===== src/rtl/arith_pkg.sv =====
// Shared definitions for the arithmetic datapath: result collector FSM states,
// lane select encodings and the default per-lane result width.
package arith_pkg;

    // A 4-bit x 4-bit product needs 8 bits.
    localparam int unsigned RES_W_DEFAULT = 8;

    localparam logic [1:0] LANE0 = 2'd0;
    localparam logic [1:0] LANE1 = 2'd1;
    localparam logic [1:0] LANE2 = 2'd2;
    localparam logic [1:0] LANE3 = 2'd3;

    typedef enum logic [1:0] {
        ST_IDLE,
        ST_WAIT,
        ST_HOLD
    } state_e;

endpackage


===== src/rtl/result_collect_4to1_op_watchdog.sv =====
// op_watchdog: cycle counter bounding the time an operation may wait for its
// lane to complete.
//   clk  : clock, rising edge
//   rst  : synchronous active-high reset
//   clr  : restart the count from zero (takes priority over en)
//   en   : advance the count by one
//   tc   : terminal count, high while the count equals TIMEOUT_CYC-1
module op_watchdog #(
    parameter int unsigned TIMEOUT_CYC = 16  // legal range 2..255
) (
    input  logic clk,
    input  logic rst,
    input  logic clr,
    input  logic en,
    output logic tc
);

    logic [7:0] cnt_q;

    always_ff @(posedge clk) begin
        if (rst) begin
            cnt_q <= 8'd0;
        end else if (clr) begin
            cnt_q <= 8'd0;
        end else if (en) begin
            cnt_q <= cnt_q + 8'd1;
        end
    end

    assign tc = (cnt_q == 8'(TIMEOUT_CYC - 1));

endmodule


===== src/rtl/result_collect_4to1.sv =====
// result_collect_4to1: collects the result of the one arithmetic lane chosen
// at issue time and presents it on a single valid/ready output. A watchdog
// aborts the operation (out_err=1, out_data=0) if the lane never completes.
//   clk, rst         : clock and synchronous active-high reset
//   start, opcode    : issue pulse and lane select (accepted only in IDLE)
//   done[3:0]        : per-lane completion pulses
//   res0..res3       : per-lane results, valid with the matching done bit
//   busy             : an operation is outstanding
//   out_valid/ready  : output handshake
//   out_data/op/err  : collected result, its lane and the timeout flag
module result_collect_4to1
    import arith_pkg::*;
#(
    parameter int unsigned RES_W       = RES_W_DEFAULT,
    parameter int unsigned TIMEOUT_CYC = 16
) (
    input  logic             clk,
    input  logic             rst,
    input  logic             start,
    input  logic [1:0]       opcode,
    input  logic [3:0]       done,
    input  logic [RES_W-1:0] res0,
    input  logic [RES_W-1:0] res1,
    input  logic [RES_W-1:0] res2,
    input  logic [RES_W-1:0] res3,
    output logic             busy,
    output logic             out_valid,
    input  logic             out_ready,
    output logic [RES_W-1:0] out_data,
    output logic [1:0]       out_op,
    output logic             out_err
);

    state_e state_q, state_d;
    logic [1:0] op_q;

    logic             sel_done;
    logic [RES_W-1:0] sel_res;
    logic             wd_clr, wd_en, wd_tc;

    logic             busy_q, busy_d;
    logic             valid_q, valid_d;
    logic [RES_W-1:0] data_q, data_d;
    logic [1:0]       op_out_q, op_out_d;
    logic             err_q, err_d;

    // Only the lane latched at issue time is observed.
    always_comb begin
        sel_done = 1'b0;
        sel_res  = '0;
        unique case (op_q)
            LANE0: begin sel_done = done[0]; sel_res = res0; end
            LANE1: begin sel_done = done[1]; sel_res = res1; end
            LANE2: begin sel_done = done[2]; sel_res = res2; end
            LANE3: begin sel_done = done[3]; sel_res = res3; end
            default: ;
        endcase
    end

    assign wd_clr = (state_q == ST_IDLE) && start;
    assign wd_en  = (state_q == ST_WAIT) && !sel_done;

    op_watchdog #(
        .TIMEOUT_CYC (TIMEOUT_CYC)
    ) u_watchdog (
        .clk (clk),
        .rst (rst),
        .clr (wd_clr),
        .en  (wd_en),
        .tc  (wd_tc)
    );

    // State register.
    always_ff @(posedge clk) begin
        if (rst) begin
            state_q <= ST_IDLE;
        end else begin
            state_q <= state_d;
        end
    end

    // Next-state logic.
    always_comb begin
        state_d = state_q;
        unique case (state_q)
            ST_IDLE: if (start) state_d = ST_WAIT;
            ST_WAIT: if (sel_done || wd_tc) state_d = ST_HOLD;
            ST_HOLD: if (out_ready) state_d = ST_IDLE;
            default: state_d = ST_IDLE;
        endcase
    end

    // Output logic: next values for the registered outputs.
    always_comb begin
        busy_d   = (state_d != ST_IDLE);
        valid_d  = (state_d == ST_HOLD);
        data_d   = data_q;
        op_out_d = op_out_q;
        err_d    = err_q;
        if (state_q == ST_WAIT) begin
            // A real completion wins over a coincident timeout.
            if (sel_done) begin
                data_d   = sel_res;
                op_out_d = op_q;
                err_d    = 1'b0;
            end else if (wd_tc) begin
                data_d   = '0;
                op_out_d = op_q;
                err_d    = 1'b1;
            end
        end
    end

    always_ff @(posedge clk) begin
        if (rst) begin
            op_q     <= 2'd0;
            busy_q   <= 1'b0;
            valid_q  <= 1'b0;
            data_q   <= '0;
            op_out_q <= 2'd0;
            err_q    <= 1'b0;
        end else begin
            if (state_q == ST_IDLE && start) begin
                op_q <= opcode;
            end
            busy_q   <= busy_d;
            valid_q  <= valid_d;
            data_q   <= data_d;
            op_out_q <= op_out_d;
            err_q    <= err_d;
        end
    end

    assign busy      = busy_q;
    assign out_valid = valid_q;
    assign out_data  = data_q;
    assign out_op    = op_out_q;
    assign out_err   = err_q;

endmodule

===== config.mk =====
export PLATFORM = asap7
export DESIGN_NAME = result_collect_4to1
export DESIGN_NICKNAME = d
export VERILOG_FILES = /design/src/rtl/arith_pkg.sv /design/src/rtl/result_collect_4to1_op_watchdog.sv /design/src/rtl/result_collect_4to1.sv
export SDC_FILE = /design/constraint.sdc
export NUM_CORES = 1
export LEC_CHECK = 0
export BUFFER_PORTS_ARGS = -buffer_cell BUFx2_ASAP7_75t_R
export CORE_MARGIN = 1.2
export CORE_UTILIZATION = 55
export CORNER = BC
export CTS_CLUSTER_DIAMETER = 15
export DETAILED_ROUTE_END_ITERATION = 10
export GPL_TIMING_DRIVEN = 0
export HOLD_SLACK_MARGIN = 8.0
export PLACE_DENSITY = 0.86
export SLEW_MARGIN = 20
export SYNTH_ARGS = -nofsm -noshare
export SYNTH_HDL_FRONTEND = slang
export SYNTH_SLANG_ARGS = --single-unit

===== constraint.sdc =====
# times in ps, capacitances in fF
create_clock -name clk -period 493 [get_ports clk]
set_input_delay 24.65 -clock clk [delete_from_list [all_inputs] [get_ports clk]]
set_output_delay 24.65 -clock clk [all_outputs]
set_load 0.5 [all_outputs]

===== asap7_excerpts/config.mk =====
# From asap7/config.mk (excerpt)
# The design's config.mk overrides what is set with ?=.
export DONT_USE_CELLS          = *x1p*_ASAP7* *xp*_ASAP7*
export DONT_USE_CELLS          += SDF* ICG*
export MIN_ROUTING_LAYER       ?= M2
export MIN_CLK_ROUTING_LAYER   ?= M4
export MAX_ROUTING_LAYER       ?= M7

===== asap7_excerpts/tech.lef =====
# From asap7/lef/asap7_tech_1x_201209.lef (excerpt)
LAYER M1
  TYPE ROUTING ;
  DIRECTION VERTICAL ;
  PITCH 0.036 ;
  WIDTH 0.018 ;
END M1
LAYER M2
  TYPE ROUTING ;
  DIRECTION HORIZONTAL ;
  WIDTH 0.018 ;
  PITCH 0.045 0.036 ;
END M2
LAYER M3
  TYPE ROUTING ;
  DIRECTION VERTICAL ;
  PITCH 0.036 ;
  WIDTH 0.018 ;
END M3
LAYER M4
  TYPE ROUTING ;
  DIRECTION HORIZONTAL ;
  PITCH 0.048 ;
  WIDTH 0.024 ;
END M4
LAYER M5
  TYPE ROUTING ;
  DIRECTION VERTICAL ;
  PITCH 0.048 ;
  WIDTH 0.024 ;
END M5
LAYER M6
  TYPE ROUTING ;
  DIRECTION HORIZONTAL ;
  PITCH 0.064 ;
  WIDTH 0.032 ;
END M6
LAYER M7
  TYPE ROUTING ;
  DIRECTION VERTICAL ;
  PITCH 0.064 ;
  WIDTH 0.032 ;
  TYPE ROUTING ;
  DIRECTION VERTICAL ;
END M7
# From asap7/lef/asap7sc7p5t_28_R_1x_220121a.lef (excerpt)
SITE asap7sc7p5t
  CLASS CORE ;
  SIZE 0.054 BY 0.270 ;
END asap7sc7p5t

===== asap7_excerpts/setRC.tcl =====
# From asap7/setRC.tcl (excerpt)
# Resistance in kohm and capacitance in fF, per um of wire. Final timing uses extracted values instead.
set_layer_rc -layer M2 -resistance 4.62311E-02 -capacitance 1.84542E-01
set_layer_rc -layer M3 -resistance 3.63251E-02 -capacitance 1.53955E-01
set_layer_rc -layer M4 -resistance 2.03083E-02 -capacitance 1.89434E-01
set_layer_rc -layer M5 -resistance 1.93005E-02 -capacitance 1.71593E-01
set_layer_rc -layer M6 -resistance 1.18619E-02 -capacitance 1.76146E-01
set_layer_rc -layer M7 -resistance 1.25311E-02 -capacitance 1.47030E-01
set_wire_rc -signal -resistance 3.23151E-02 -capacitance 1.73323E-01
set_wire_rc -clock -resistance 5.13971E-02 -capacitance 1.44549E-01

===== asap7_excerpts/cells.lib =====
/* Parts of the Liberty data used for synthesis and timing (excerpt, values as in the source). It
   holds, for a selection of cell families, the type with the most instances after synthesis of the
   first run. Some cells of the worst setup path after synthesis of the first run are included.
   Delay tables are given for some arcs of that path, cut to the rows and columns near its slews and
   loads. Of an arc's conditions, only those that set its delay on the path are kept. Further tables
   are examples, with their first few index points only. All files have the units and conditions of
   the first. Other cells, attributes and tables are omitted. */
/* asap7/lib/NLDM/asap7sc7p5t_AO_RVT_FF_nldm_211120.lib.gz */
library (asap7sc7p5t_AO_RVT_FF_nldm_211120) {
  delay_model : table_lookup;
  capacitive_load_unit (1,ff);
  leakage_power_unit : "1pW";
  time_unit : "1ps";
  voltage_unit : "1V";
  input_threshold_pct_fall : 50;
  input_threshold_pct_rise : 50;
  nom_temperature : 0;
  nom_voltage : 0.77;
  output_threshold_pct_fall : 50;
  output_threshold_pct_rise : 50;
  slew_lower_threshold_pct_fall : 10;
  slew_lower_threshold_pct_rise : 10;
  slew_upper_threshold_pct_fall : 90;
  slew_upper_threshold_pct_rise : 90;
  operating_conditions (PVT_0P77V_0C) {
    process : 1;
    temperature : 0;
    voltage : 0.77;
  }
  lu_table_template (delay_template_7x7_x1) {
    variable_1 : input_net_transition;
    variable_2 : total_output_net_capacitance;
  }
  cell (AO21x2_ASAP7_75t_R) {
    area : 0.10206;
    pin (Y) {
      direction : output;
      function : "(A1 * A2) + (B)";
      max_capacitance : 92.16;
      timing () {
        related_pin : "B";
        timing_sense : positive_unate;
        timing_type : combinational;
        when : "(!A1 * A2)";
        cell_fall (delay_template_7x7_x1) {
          index_1 ("5, 10");
          index_2 ("1.44, 2.88, 5.76");
          values ( \
            "18.1785, 20.662, 24.7912", \
            "19.3055, 21.7976, 25.9234" \
          );
        }
      }
    }
    pin (A1) {
      direction : input;
      capacitance : 0.619635;
      rise_capacitance : 0.619635;
      fall_capacitance : 0.612907;
    }
    pin (A2) {
      direction : input;
      capacitance : 0.635558;
      rise_capacitance : 0.635482;
      fall_capacitance : 0.635558;
    }
    pin (B) {
      direction : input;
      capacitance : 0.635811;
      rise_capacitance : 0.628616;
      fall_capacitance : 0.635811;
    }
  }
}
/* asap7/lib/NLDM/asap7sc7p5t_INVBUF_RVT_FF_nldm_220122.lib.gz */
library (asap7sc7p5t_INVBUF_RVT_FF_nldm_211120) {
  lu_table_template (delay_template_7x7_x1) {
    variable_1 : input_net_transition;
    variable_2 : total_output_net_capacitance;
  }
  cell (BUFx6f_ASAP7_75t_R) {
    area : 0.1458;
    pin (Y) {
      direction : output;
      function : "A";
      max_capacitance : 184.32;
      timing () {
        related_pin : "A";
        timing_sense : positive_unate;
        timing_type : combinational;
        cell_fall (delay_template_7x7_x1) {
          index_1 ("10, 20");
          index_2 ("5.76, 11.52");
          values ( \
            "14.9841, 17.745", \
            "18.0847, 20.795" \
          );
        }
      }
    }
    pin (A) {
      direction : input;
      capacitance : 1.33316;
      rise_capacitance : 1.33316;
      fall_capacitance : 1.32962;
    }
  }
  cell (INVx1_ASAP7_75t_R) {
    area : 0.04374;
    leakage_power () {
      value : 32.6162;
    }
    pin (Y) {
      direction : output;
      function : "!A";
      max_capacitance : 46.08;
    }
    pin (A) {
      direction : input;
      capacitance : 0.683716;
      rise_capacitance : 0.683678;
      fall_capacitance : 0.683716;
    }
  }
}
/* asap7/lib/NLDM/asap7sc7p5t_OA_RVT_FF_nldm_211120.lib.gz */
library (asap7sc7p5t_OA_RVT_FF_nldm_211120) {
  lu_table_template (delay_template_7x7_x1) {
    variable_1 : input_net_transition;
    variable_2 : total_output_net_capacitance;
  }
  power_lut_template (power_template_7x7_x1) {
    variable_1 : input_transition_time;
    variable_2 : total_output_net_capacitance;
  }
  cell (OA211x2_ASAP7_75t_R) {
    area : 0.11664;
    leakage_power () {
      value : 109.87;
    }
    pin (Y) {
      direction : output;
      function : "(A1 * B * C) + (A2 * B * C)";
      max_capacitance : 92.16;
      internal_power () {
        related_pin : "C";
        when : "(!A1 * A2 * B)";
        rise_power (power_template_7x7_x1) {
          index_1 ("5, 10, 20");
          index_2 ("1.44, 2.88");
          values ( \
            "0.241871, 0.248194", \
            "0.239628, 0.245737", \
            "0.236844, 0.242005" \
          );
        }
      }
    }
    pin (A1) {
      direction : input;
      capacitance : 0.541166;
      rise_capacitance : 0.536639;
      fall_capacitance : 0.541166;
    }
    pin (A2) {
      direction : input;
      capacitance : 0.570419;
      rise_capacitance : 0.570067;
      fall_capacitance : 0.570419;
    }
    pin (B) {
      direction : input;
      capacitance : 0.437017;
      rise_capacitance : 0.437017;
      fall_capacitance : 0.430291;
    }
    pin (C) {
      direction : input;
      capacitance : 0.447261;
      rise_capacitance : 0.447261;
      fall_capacitance : 0.439142;
    }
  }
  cell (OAI22x1_ASAP7_75t_R) {
    area : 0.1458;
    pin (Y) {
      direction : output;
      function : "(!A1 * !A2) + (!B1 * !B2)";
      max_capacitance : 46.08;
      timing () {
        related_pin : "B1";
        timing_sense : negative_unate;
        timing_type : combinational;
        when : "(A1 * A2 * !B2)";
        cell_rise (delay_template_7x7_x1) {
          index_1 ("5, 10, 20, 40");
          index_2 ("0.72, 1.44");
          values ( \
            "9.0792, 10.9483", \
            "10.254, 12.1332", \
            "12.2839, 14.3653", \
            "15.2941, 17.7938" \
          );
        }
      }
    }
    pin (A1) {
      direction : input;
      capacitance : 1.19764;
      rise_capacitance : 1.18129;
      fall_capacitance : 1.19764;
    }
    pin (A2) {
      direction : input;
      capacitance : 1.33519;
      rise_capacitance : 1.33519;
      fall_capacitance : 1.33423;
    }
    pin (B1) {
      direction : input;
      capacitance : 1.10439;
      rise_capacitance : 1.10301;
      fall_capacitance : 1.10439;
    }
    pin (B2) {
      direction : input;
      capacitance : 1.24926;
      rise_capacitance : 1.24926;
      fall_capacitance : 1.23281;
    }
  }
}
/* asap7/lib/NLDM/asap7sc7p5t_SIMPLE_RVT_FF_nldm_211120.lib.gz */
library (asap7sc7p5t_SIMPLE_RVT_FF_nldm_250407) {
  lu_table_template (delay_template_7x7) {
    variable_1 : input_net_transition;
    variable_2 : total_output_net_capacitance;
  }
  cell (AND2x2_ASAP7_75t_R) {
    area : 0.08748;
    cell_leakage_power : 91.3895;
    leakage_power () {
      value : 91.3895;
    }
    pin (Y) {
      direction : output;
      function : "(A * B)";
      max_capacitance : 92.16;
    }
    pin (A) {
      direction : input;
      capacitance : 0.565527;
      rise_capacitance : 0.565527;
      fall_capacitance : 0.554236;
    }
    pin (B) {
      direction : input;
      capacitance : 0.577011;
      rise_capacitance : 0.576139;
      fall_capacitance : 0.577011;
    }
  }
  cell (AND2x4_ASAP7_75t_R) {
    area : 0.1458;
    pin (Y) {
      direction : output;
      function : "(A * B)";
      max_capacitance : 184.32;
      timing () {
        related_pin : "A";
        timing_sense : positive_unate;
        timing_type : combinational;
        cell_fall (delay_template_7x7) {
          index_1 ("5, 10");
          index_2 ("2.88, 5.76, 11.52");
          values ( \
            "14.2719, 16.503, 20.3198", \
            "15.9704, 18.202, 22.021" \
          );
        }
      }
    }
    pin (A) {
      direction : input;
      capacitance : 1.12829;
      rise_capacitance : 1.12829;
      fall_capacitance : 1.10568;
    }
    pin (B) {
      direction : input;
      capacitance : 1.0873;
      rise_capacitance : 1.08537;
      fall_capacitance : 1.0873;
    }
  }
  cell (NAND2x1_ASAP7_75t_R) {
    area : 0.08748;
    cell_leakage_power : 73.0228;
    leakage_power () {
      value : 73.0228;
    }
    pin (Y) {
      direction : output;
      function : "(!A) + (!B)";
      max_capacitance : 46.08;
    }
    pin (A) {
      direction : input;
      capacitance : 1.07898;
      rise_capacitance : 1.07898;
      fall_capacitance : 1.04531;
    }
    pin (B) {
      direction : input;
      capacitance : 1.08055;
      rise_capacitance : 1.07894;
      fall_capacitance : 1.08055;
    }
  }
  cell (OR3x1_ASAP7_75t_R) {
    area : 0.08748;
    pin (Y) {
      direction : output;
      function : "(A) + (B) + (C)";
      max_capacitance : 46.08;
      timing () {
        related_pin : "B";
        timing_sense : positive_unate;
        timing_type : combinational;
        cell_fall (delay_template_7x7) {
          index_1 ("10, 20");
          index_2 ("0.72, 1.44");
          values ( \
            "20.2748, 22.8326", \
            "22.4748, 25.0305" \
          );
        }
      }
    }
    pin (A) {
      direction : input;
      capacitance : 0.653695;
      rise_capacitance : 0.653695;
      fall_capacitance : 0.652467;
    }
    pin (B) {
      direction : input;
      capacitance : 0.613187;
      rise_capacitance : 0.60146;
      fall_capacitance : 0.613187;
    }
    pin (C) {
      direction : input;
      capacitance : 0.646268;
      rise_capacitance : 0.633163;
      fall_capacitance : 0.646268;
    }
  }
}
/* asap7/lib/NLDM/asap7sc7p5t_SEQ_RVT_FF_nldm_220123.lib */
library (asap7sc7p5t_SEQ_RVT_FF_nldm_220123) {
  lu_table_template (delay_template_7x7) {
    variable_1 : input_net_transition;
    variable_2 : total_output_net_capacitance;
  }
  power_lut_template (passive_power_template_7x1) {
    variable_1 : input_transition_time;
  }
  cell (DFFHQNx1_ASAP7_75t_R) {
    area : 0.2916;
    leakage_power () {
      value : 150.698;
    }
    pin (QN) {
      direction : output;
      function : "IQN";
      max_capacitance : 46.08;
      timing () {
        related_pin : "CLK";
        timing_sense : non_unate;
        timing_type : rising_edge;
        cell_fall (delay_template_7x7) {
          index_1 ("5, 10, 20");
          index_2 ("1.44, 2.88, 5.76");
          values ( \
            "35.789, 41.5655, 50.4255", \
            "37.3171, 43.095, 51.954", \
            "40.0331, 45.8049, 54.6668" \
          );
        }
      }
    }
    pin (CLK) {
      direction : input;
      capacitance : 0.52201;
      rise_capacitance : 0.517449;
      fall_capacitance : 0.52201;
      internal_power () {
        when : "(!D * !QN)";
        fall_power (passive_power_template_7x1) {
          index_1 ("5, 10, 20");
          values ( \
            "0.729938, 0.724046, 0.718802" \
          );
        }
      }
    }
    pin (D) {
      direction : input;
      capacitance : 0.62135;
      rise_capacitance : 0.62135;
      fall_capacitance : 0.619256;
    }
    ff (IQN,IQNN) {
      clocked_on : "CLK";
      next_state : "!D";
    }
  }
}

Yosys cells after proc, flatten, opt, wreduce, memory -nomap -nowiden
Cells that the tools add are included.
Storage, ports and cells
  output and inout bits: 13
  input port bits: 42
  word-level logic and storage cells: 38
  register bits after elaboration: 25
Operators by class
  muxes and demuxes: 12
  eq/ne operators: 7
  reductions and logical operators: 10
  add/subtract/negate cells: 1
Operator list (count)
  8-bit one-hot mux with 4 select lines: 1
  8-bit 2-to-1 mux: 2
  2-bit 2-to-1 mux: 5
  8-bit by 1-bit adder with 8-bit output, second input constant: 1
  2-bit == test, second input constant: 4
  8-bit by 4-bit == test with 1-bit output, second input constant: 1
  2-bit one-hot mux with 3 select lines: 1
  2-bit by 1-bit == test with 1-bit output, second input constant: 2
  2-bit logical NOT: 2
  1-bit one-hot mux with 4 select lines: 1
  2-bit nonzero test: 2
  1-bit logical AND: 2
  1-bit 2-to-1 mux: 2
  2-bit AND reduction: 1
  2-bit OR reduction: 1
  1-bit logical NOT: 1
  1-bit logical OR: 1

Longest topological paths before layout
Gate-level depths: netlist of the first run.
  word-level depth: 6
  gate-level depth with buffers: 8

By module
From an unflattened synthesis of the first run, not the netlist that was laid out.
Unflattened totals
  cell total of the unflattened synthesis: 188
  area, all modules: 21.987 µm²
Modules (own cells, without submodules)
  result_collect_4to1: area each 16.592 µm², times used 1, seq. area each 4.666 µm², cells an instance 150
  op_watchdog: area each 5.395 µm², times used 1, seq. area each 2.333 µm², cells an instance 38

Worst setup path before layout of the first run
No wires, ideal clock.
  path type: register -> register
  start: register op_q[0]
  end: register data_q[0], in the netlist out_data[0]
  setup slack: 308.2 ps
  path buffers: 2
  stages on the path, launching flop included: 8
  setup time: 13.5 ps
  data required time: 479.5 ps
  arrival: 171.3 ps
  cells stage by stage: DFFHQNx1 > BUFx12f > AND2x4 > AO21x2 > AO22x2 > OR3x1 > BUFx6f > OAI22x1
Between the ends
  longest elaborated chain between the ends: 4
  elaborated cells on any way between the ends: 9
RTL lines
  start, declared: RTL line result_collect_4to1.sv:35  | logic [1:0] op_q;
  start signal, assigned: RTL line result_collect_4to1.sv:124  | op_q <= opcode;
  2-bit == test (tied with other cells): RTL line result_collect_4to1.sv:51  | unique case (op_q)
  1-bit one-hot mux with 4 select lines: RTL line result_collect_4to1.sv:51
  2-bit nonzero test (no line)
  2-bit AND reduction (no line)
  end signal, assigned: RTL line result_collect_4to1.sv:128  | data_q <= data_d;
  end, declared: RTL line result_collect_4to1.sv:43  | logic [RES_W-1:0] data_q, data_d;
Several ways; a longest one is shown, not always the timed one.
A chain may end at the register's enable or synchronous reset.

Final worst setup path of the first run
Ends and elaborated chain as after synthesis.

The excerpt's cells in the synthesized netlist of the first run
Instances and area
  INVx1: count 28, area of all instances 1.225 µm²
  DFFHQNx1: count 24, area of all instances 6.998 µm²
  OA211x2: count 18, area of all instances 2.100 µm²
  AND2x2: count 12, area of all instances 1.050 µm²
  NAND2x1: count 12, area of all instances 1.050 µm²
  OAI22x1: count 8, area of all instances 1.166 µm²
  OR3x1: count 6, area of all instances 0.525 µm²
  BUFx6f: count 2, area of all instances 0.292 µm²
  AND2x4: count 1, area of all instances 0.146 µm²
  AO21x2: count 1, area of all instances 0.102 µm²
  other types (21): count 61, area of all instances 6.867 µm²
  total: count 173, area of all instances 21.520 µm²

Cell delays on the worst setup path before layout of the first run
No wires, ideal clock.
Start of the path
  path type: register -> register
  launch clock arrival: 0.0 ps
Arc by arc
  DFFHQNx1: timing arc CLK -> QN, transitions rise -> fall, input slew 0.0 ps, fanout 2, output load 3.15 fF, cell delay 40.9 ps
  BUFx12f: timing arc A -> Y, transitions fall -> fall, input slew 26.0 ps, fanout 10, output load 11.12 fF, cell delay 19.8 ps
  AND2x4: timing arc A -> Y, transitions fall -> fall, input slew 9.7 ps, fanout 2, output load 1.61 fF, cell delay 14.9 ps
  AO21x2: timing arc B -> Y, transitions fall -> fall, input slew 5.6 ps, fanout 3, output load 2.28 fF, cell delay 19.8 ps
  AO22x2: timing arc B1 -> Y, transitions fall -> fall, input slew 10.2 ps, fanout 3, output load 3.92 fF, cell delay 24.4 ps
  OR3x1: timing arc B -> Y, transitions fall -> fall, input slew 14.4 ps, fanout 1, output load 1.33 fF, cell delay 23.4 ps
  BUFx6f: timing arc A -> Y, transitions fall -> fall, input slew 11.6 ps, fanout 8, output load 10.44 fF, cell delay 17.7 ps
  OAI22x1: timing arc B1 -> Y, transitions fall -> rise, input slew 12.3 ps, fanout 1, output load 0.62 fF, cell delay 10.5 ps
At the end point
  arrival: 171.3 ps
  data required time: 479.5 ps
  setup slack: 308.2 ps

==> results of run 1 <==
-- repair_timing --
| item | in CTS | in global routing |
|---|---|---|
| setup endpoints to repair | 0 | 0 |
| hold buffers | 5 | 0 |
| endpoints found under the hold margin | 4 | 0 |
-- final cells by class --
class                      instances  area [um2]
timing repair buffer              59        4.30
fill                             199        9.49
clock inverter                     1      0.0729
tap                               44        1.28
clock buffer                       3       0.219
inverter                          29        1.31
multi-input combinational        110        12.0
sequential                        24        7.00
buffer                            10        1.25
-- registers in the layout (all words and copies together), names as in the netlist --
name,flops
out_op,2
u_watchdog.cnt_q,8
state_q,2
out_err,1
busy,1
op_q,2
out_data,8
-- worst min-delay path by stage --
stage | startpoint | end | slack, ps
finish | res1[7] | out_data[7] | 13
global route | res1[0] | out_data[0] | 13
CTS | res1[7] | out_data[7] | 13
detailed placement | out_data[3] | out_data[3] | 35
global placement | out_data[3] | out_data[3] | 35
floorplan | rst | state_q[0] | 19
-- power by group --
part	switching, mW	internal [mW]
registers	0.00266	0.0792
logic	0.0291	0.0318
clock network	0.0235	0.00957
-- metrics by stage --
step	cell area (um2)	total power, mW
detailed placement	26.7	0.145
CTS	27.4	0.176
global route	27.4	0.181
floorplan	21.5	0.130
global placement	26.7	0.144
finish	27.4	0.176
-- metal layers --
layer,global-route usage,part of all wire
M7,0,0
M6,0,0
M5,0.0338,0.064
M4,0.0259,0.083
M3,0.140,0.46
M2,0.147,0.39
-- logic make-up after synthesis --
kind of cell / Yosys count / share of synthesized area
AO/OA/AOI/OAI: 62 / 0.348
AND/OR/NAND/NOR: 47 / 0.201
buffers and inverters: 39 / 0.119
flip-flops: 24 / 0.325
XOR/XNOR: 1 / 0.00745
-- synth_stat cells --
library cell  number
INVx1             28
DFFHQNx1          24
OA211x2           18
AND2x2            12
NAND2x1           12
AOI21x1           10
AO21x1             9
OAI21x1            8
OAI22x1            8
BUFx2              6
OR3x1              6
AND3x1             4
NOR2x1             4
OR2x2              3
AOI211x1           2
BUFx12f            2
BUFx6f             2
OA21x2             2
AND2x4             1
AND4x1             1
AND5x1             1
AO21x2             1
AO221x1            1
AO22x2             1
AO31x2             1
AOI22x1            1
INVx4              1
NAND2x2            1
OR4x1              1
OR5x1              1
XNOR2x2            1
-- critical path, cell delays in order, from the launching register on --
cell and delay, ps:
DFFHQNx1 50, BUFx12f 20, AND2x4 16, AO21x2 21, AO22x2 25, OR3x1 24
BUFx6f 18, OAI22x1 11
==> qor.csv, run 1 <==
metric,value,unit
clock tree buffer depth,2,
"Cell Count, Final, Fillers Out",280,
Setup Viol. Count Final,0,
critical register-to-register path endpoint,out_data[0],
Skew-Pair Late Insertion Delay,37,ps
post-layout min period,200,ps
DRT antenna net count,0,
status,"finished, final reports clean",
Reg-to-Reg Start,op_q[0],
"Hold Vio Cnt, Final",0,
M3 WL post-DR,202,um
WL per Instance,1.56,um
hold slack,12.8,ps
Setup crit end kind,register,
Worst Setup Start Kind,register,
"commonest non-fill, non-tap cells in the layout","BUFx2, INVx1, DFFHQNx1",
Setup Buffers After CTS,0,
reg2reg path depth,7,
Die ar.,74.9,um2
core area,36.9,um2
register area share after synthesis,0.325,
RSZ-0062 raised after global routing,no,
Final WS setup,293,ps
critical path class,reg -> reg,
Total GRT Usage,0.0710,
total negative setup slack,0,ps
Netlist cell types,31,
Initial Util,0.583,
vias in the first global route,1723,
n_diodes,0,
CTS tree,done,
Fmax,5000,MHz
Final Core Density,0.743,
first-pass GRT wire length,717,um
PortBufs,54,
H-tree Lvls,1,
Post-Synthesis Cell Area,21.5,um2
Clk Tree Root Cell,BUFx2,
ranking of synthesized cells by area,"DFFHQNx1, OA211x2, INVx1",
Slew Limit Headroom,0.859,
M4 WL post-DR,36,um
cts repair resizes,0,
worst reg-to-reg setup slack,293,ps
die height,8.66,um
Synth top area share,0.325,
io pins,55,
# placed instances,271,
vias per cell,6.06,
GRT overflow,0,
crit path from,op_q[0],
PwrDens,6420,mW/mm2
Initial DRC Count,19,
Synth Register Bits,24,
Gate Count Post-Synth,173,
Area Overhead vs Synth,27.3,%
Pre-antenna DRT Iters,2,
Slew @ Worst Pin,45.2,ps
Worst Path Required,518,ps
worst min path class,in -> reg,
Final period util,0.406,
hold depth,4,
post-synth net total,215,
Vias,1697,
Setup WS pre-CTS,299,ps
DP HPWL,367,um
cts bufs inserted,3,
"Data arrival, critical path",225,ps
M2 WL,169,um
worst-path maximum fanout,10,
Site Rows,22,
largest net degree at the start of global routing,15,
Die X,8.66,um
static leakage power,16.9,nW
Post-Route WL,436,um
CP endpoint,out_data[0],
YS warnings,1,
Routability Congestion,0.497,
clock-pin slew on the worst setup and hold paths,32,ps
Avg Synthesized Cell Area,0.124,um2
clk sinks,24,
post-synth top area cell,DFFHQNx1,
Slew Limit Fails,0,
layout cell share with drive strength beyond 1,0.487,
worst vdd ir,2240,uV
Max Cap Viol,0,
# DRC,0,
"commonest non-fill, non-tap cell in the layout",BUFx2,
Fin Clk Skew,3.20,ps
final net count,279,
No activity file was read; power rests on OpenSTA's default activity.
==> run 2: changes to the inputs <==
- CORE_UTILIZATION: 55 -> 52
- PLACE_DENSITY: 0.86 -> 0.82
- clock period: 493 -> 190 ps (I/O delays scaled with it)
==> run 2 against run 1 <==
Net effect:
- sequential power grew to 2.6 times the previous value
- global-route usage rose by 0.24 points
- clock-buffer cell count rose by 1
- critical path type unchanged
- largest power group unchanged
==> qor.csv, run 2 (synthesis gave the netlist of run 1 again) <==
metric,value,unit
Setup WS pre-CTS,-3.16,ps
vias per cell,6.17,
Initial DRC Count,32,
Worst Setup Start Kind,register,
Final WS setup,4.91,ps
Die ar.,78.0,um2
Skew-Pair Late Insertion Delay,36,ps
Setup Viol. Count Final,0,
clk sinks,24,
Total GRT Usage,0.0734,
die height,8.83,um
CTS tree,done,
cts bufs inserted,3,
Final Core Density,0.742,
critical path class,reg -> reg,
Initial Util,0.544,
Clk Tree Root Cell,BUFx2,
worst path buffer plus inverter count,2,
Fin Clk Skew,3.19,ps
Die X,8.83,um
crit-path max cell delay,45,ps
Vias,1876,
DP HPWL,353,um
Pre-antenna DRT Iters,2,
Worst Path Required,214,ps
CP Cell Sequence,BUFx12 > AND2x4 > AO21x2 > AO22x2 > OR3x1 > BUFx6f > OAI22x1,
worst-path maximum fanout,8,
Cell Int Power,333,uW
"commonest non-fill, non-tap cells in the layout","BUFx2, INVx1, DFFHQNx1",
worst vdd ir,5470,uV
Post-Route WL,468,um
"commonest non-fill, non-tap cell in the layout",BUFx2,
Sw Ratio,0.303,
final net count,301,
GRT overflow,0,
Final period util,0.974,
post-layout min period,185,ps
DRT antenna net count,0,
vias in the first global route,1709,
PortBufs,54,
Switch Pwr,145,uW
Slew Limit Fails,0,
Slew @ Worst Pin,46.0,ps
Fmax,5400,MHz
"Hold Vio Cnt, Final",0,
Seq pwr share,0.444,
WL per Instance,1.54,um
H-tree Lvls,1,
worst min path class,in -> reg,
hold slack,8.38,ps
Slowest cell on crit path,DFFHQNx1,
Setup crit end kind,register,
Site Rows,23,
clock tree buffer depth,2,
layout cell share with drive strength beyond 1,0.543,
Filler cells,210,
Clock power frac,0.195,
Slew Limit Headroom,0.856,
static leakage power,18.3,nW
# DRC,0,
Max Cap Viol,0,
"CP delay by family, top",compound AO/OA/AOI/OAI gates,
io pins,55,
RSZ-0062 raised after global routing,no,
PwrDens,16300,mW/mm2
n_diodes,0,
largest net degree at the start of global routing,14,
"Data arrival, critical path",209,ps
first-pass GRT wire length,743,um
status,"finished, final reports clean",
core area,39.6,um2
part of the power in combinational logic,0.360,
clock-pin slew on the worst setup and hold paths,31,ps
Routability Congestion,0.485,
Area Overhead vs Synth,36.4,%
-- run 2: cell types whose count changed in the layout (fill, tap and decap cells not counted), sizes merged --
cell / before / now
BUF: 72 / 95
INV: 30 / 29
-- run 2: worst paths after layout --
kind,start,endpoint,slack (ps),cells past startpoint
worst max-delay path,op_q[0],out_data[2],5,7
worst min-delay path,res0[4],out_data[4],8,5
worst max register to register,op_q[0],out_data[2],5,7
worst min register to register,out_data[6],out_data[6],36,1
-- run 2: area by class of cell --
class                   count  area, um2  share of cell area
multi-input cells         110       12.1               0.413
flip-flops and latches     24       7.03               0.239
repair buffers             82       6.05               0.206
well taps                  46       1.34              0.0457
inverters                  29       1.31              0.0447
plain buffers               9       1.15              0.0392
clock buffers               4      0.335              0.0114
-- run 2: timing repair --
action / in CTS / in global routing
pin swaps: 1 / 4
endpoints found under the hold margin: 13 / 0
hold buffers: 23 / 0
setup buffers: 2 / 3
setup endpoints to repair: 8 / 13
gates resized for setup: 1 / 3
-- run 2: layer usage --
| metal | wire, um | GRT usage | vias to the layer above |
|---|---|---|---|
| M1 | - | - | 764 |
| M4 | 42 | 0.0275 | 34 |
| M3 | 215 | 0.137 | 105 |
| M6 | 0 | 0 | 0 |
| M5 | 28 | 0.0309 | 0 |
| M7 | 0 | 0 | - |
| M2 | 182 | 0.163 | 973 |
-- run 2: metrics by stage --
step | std cells | setup TNS, ps | area, um2 | power [mW]
2_1_floorplan | 173 | 0 | 21.5 | 0.337
3_5_place_dp | 273 | -11.9 | 26.8 | 0.375
3_3_place_gp | 273 | -3.60 | 26.8 | 0.374
4_1_cts | 302 | 0 | 29.0 | 0.475
6_report | 304 | 0 | 29.3 | 0.477
5_1_grt | 304 | 0 | 29.3 | 0.491
-- run 2: worst register-to-register path, stage by stage, from the launching register on --
cell	delay, ps
DFFHQNx1	45
BUFx12	23
AND2x4	15
AO21x2	19
AO22x2	21
OR3x1	21
BUFx6f	17
OAI22x1	12
-- run 2: power by group through the flow --
stage | Combinational, mW | Clock, mW | Sequential (mW)
2_1_floorplan | 0.117 | 0 | 0.219
3_3_place_gp | 0.154 | 0 | 0.220
3_5_place_dp | 0.155 | 0 | 0.220
4_1_cts | 0.169 | 0.0939 | 0.212
5_1_grt | 0.180 | 0.0981 | 0.213
6_report | 0.172 | 0.0932 | 0.212
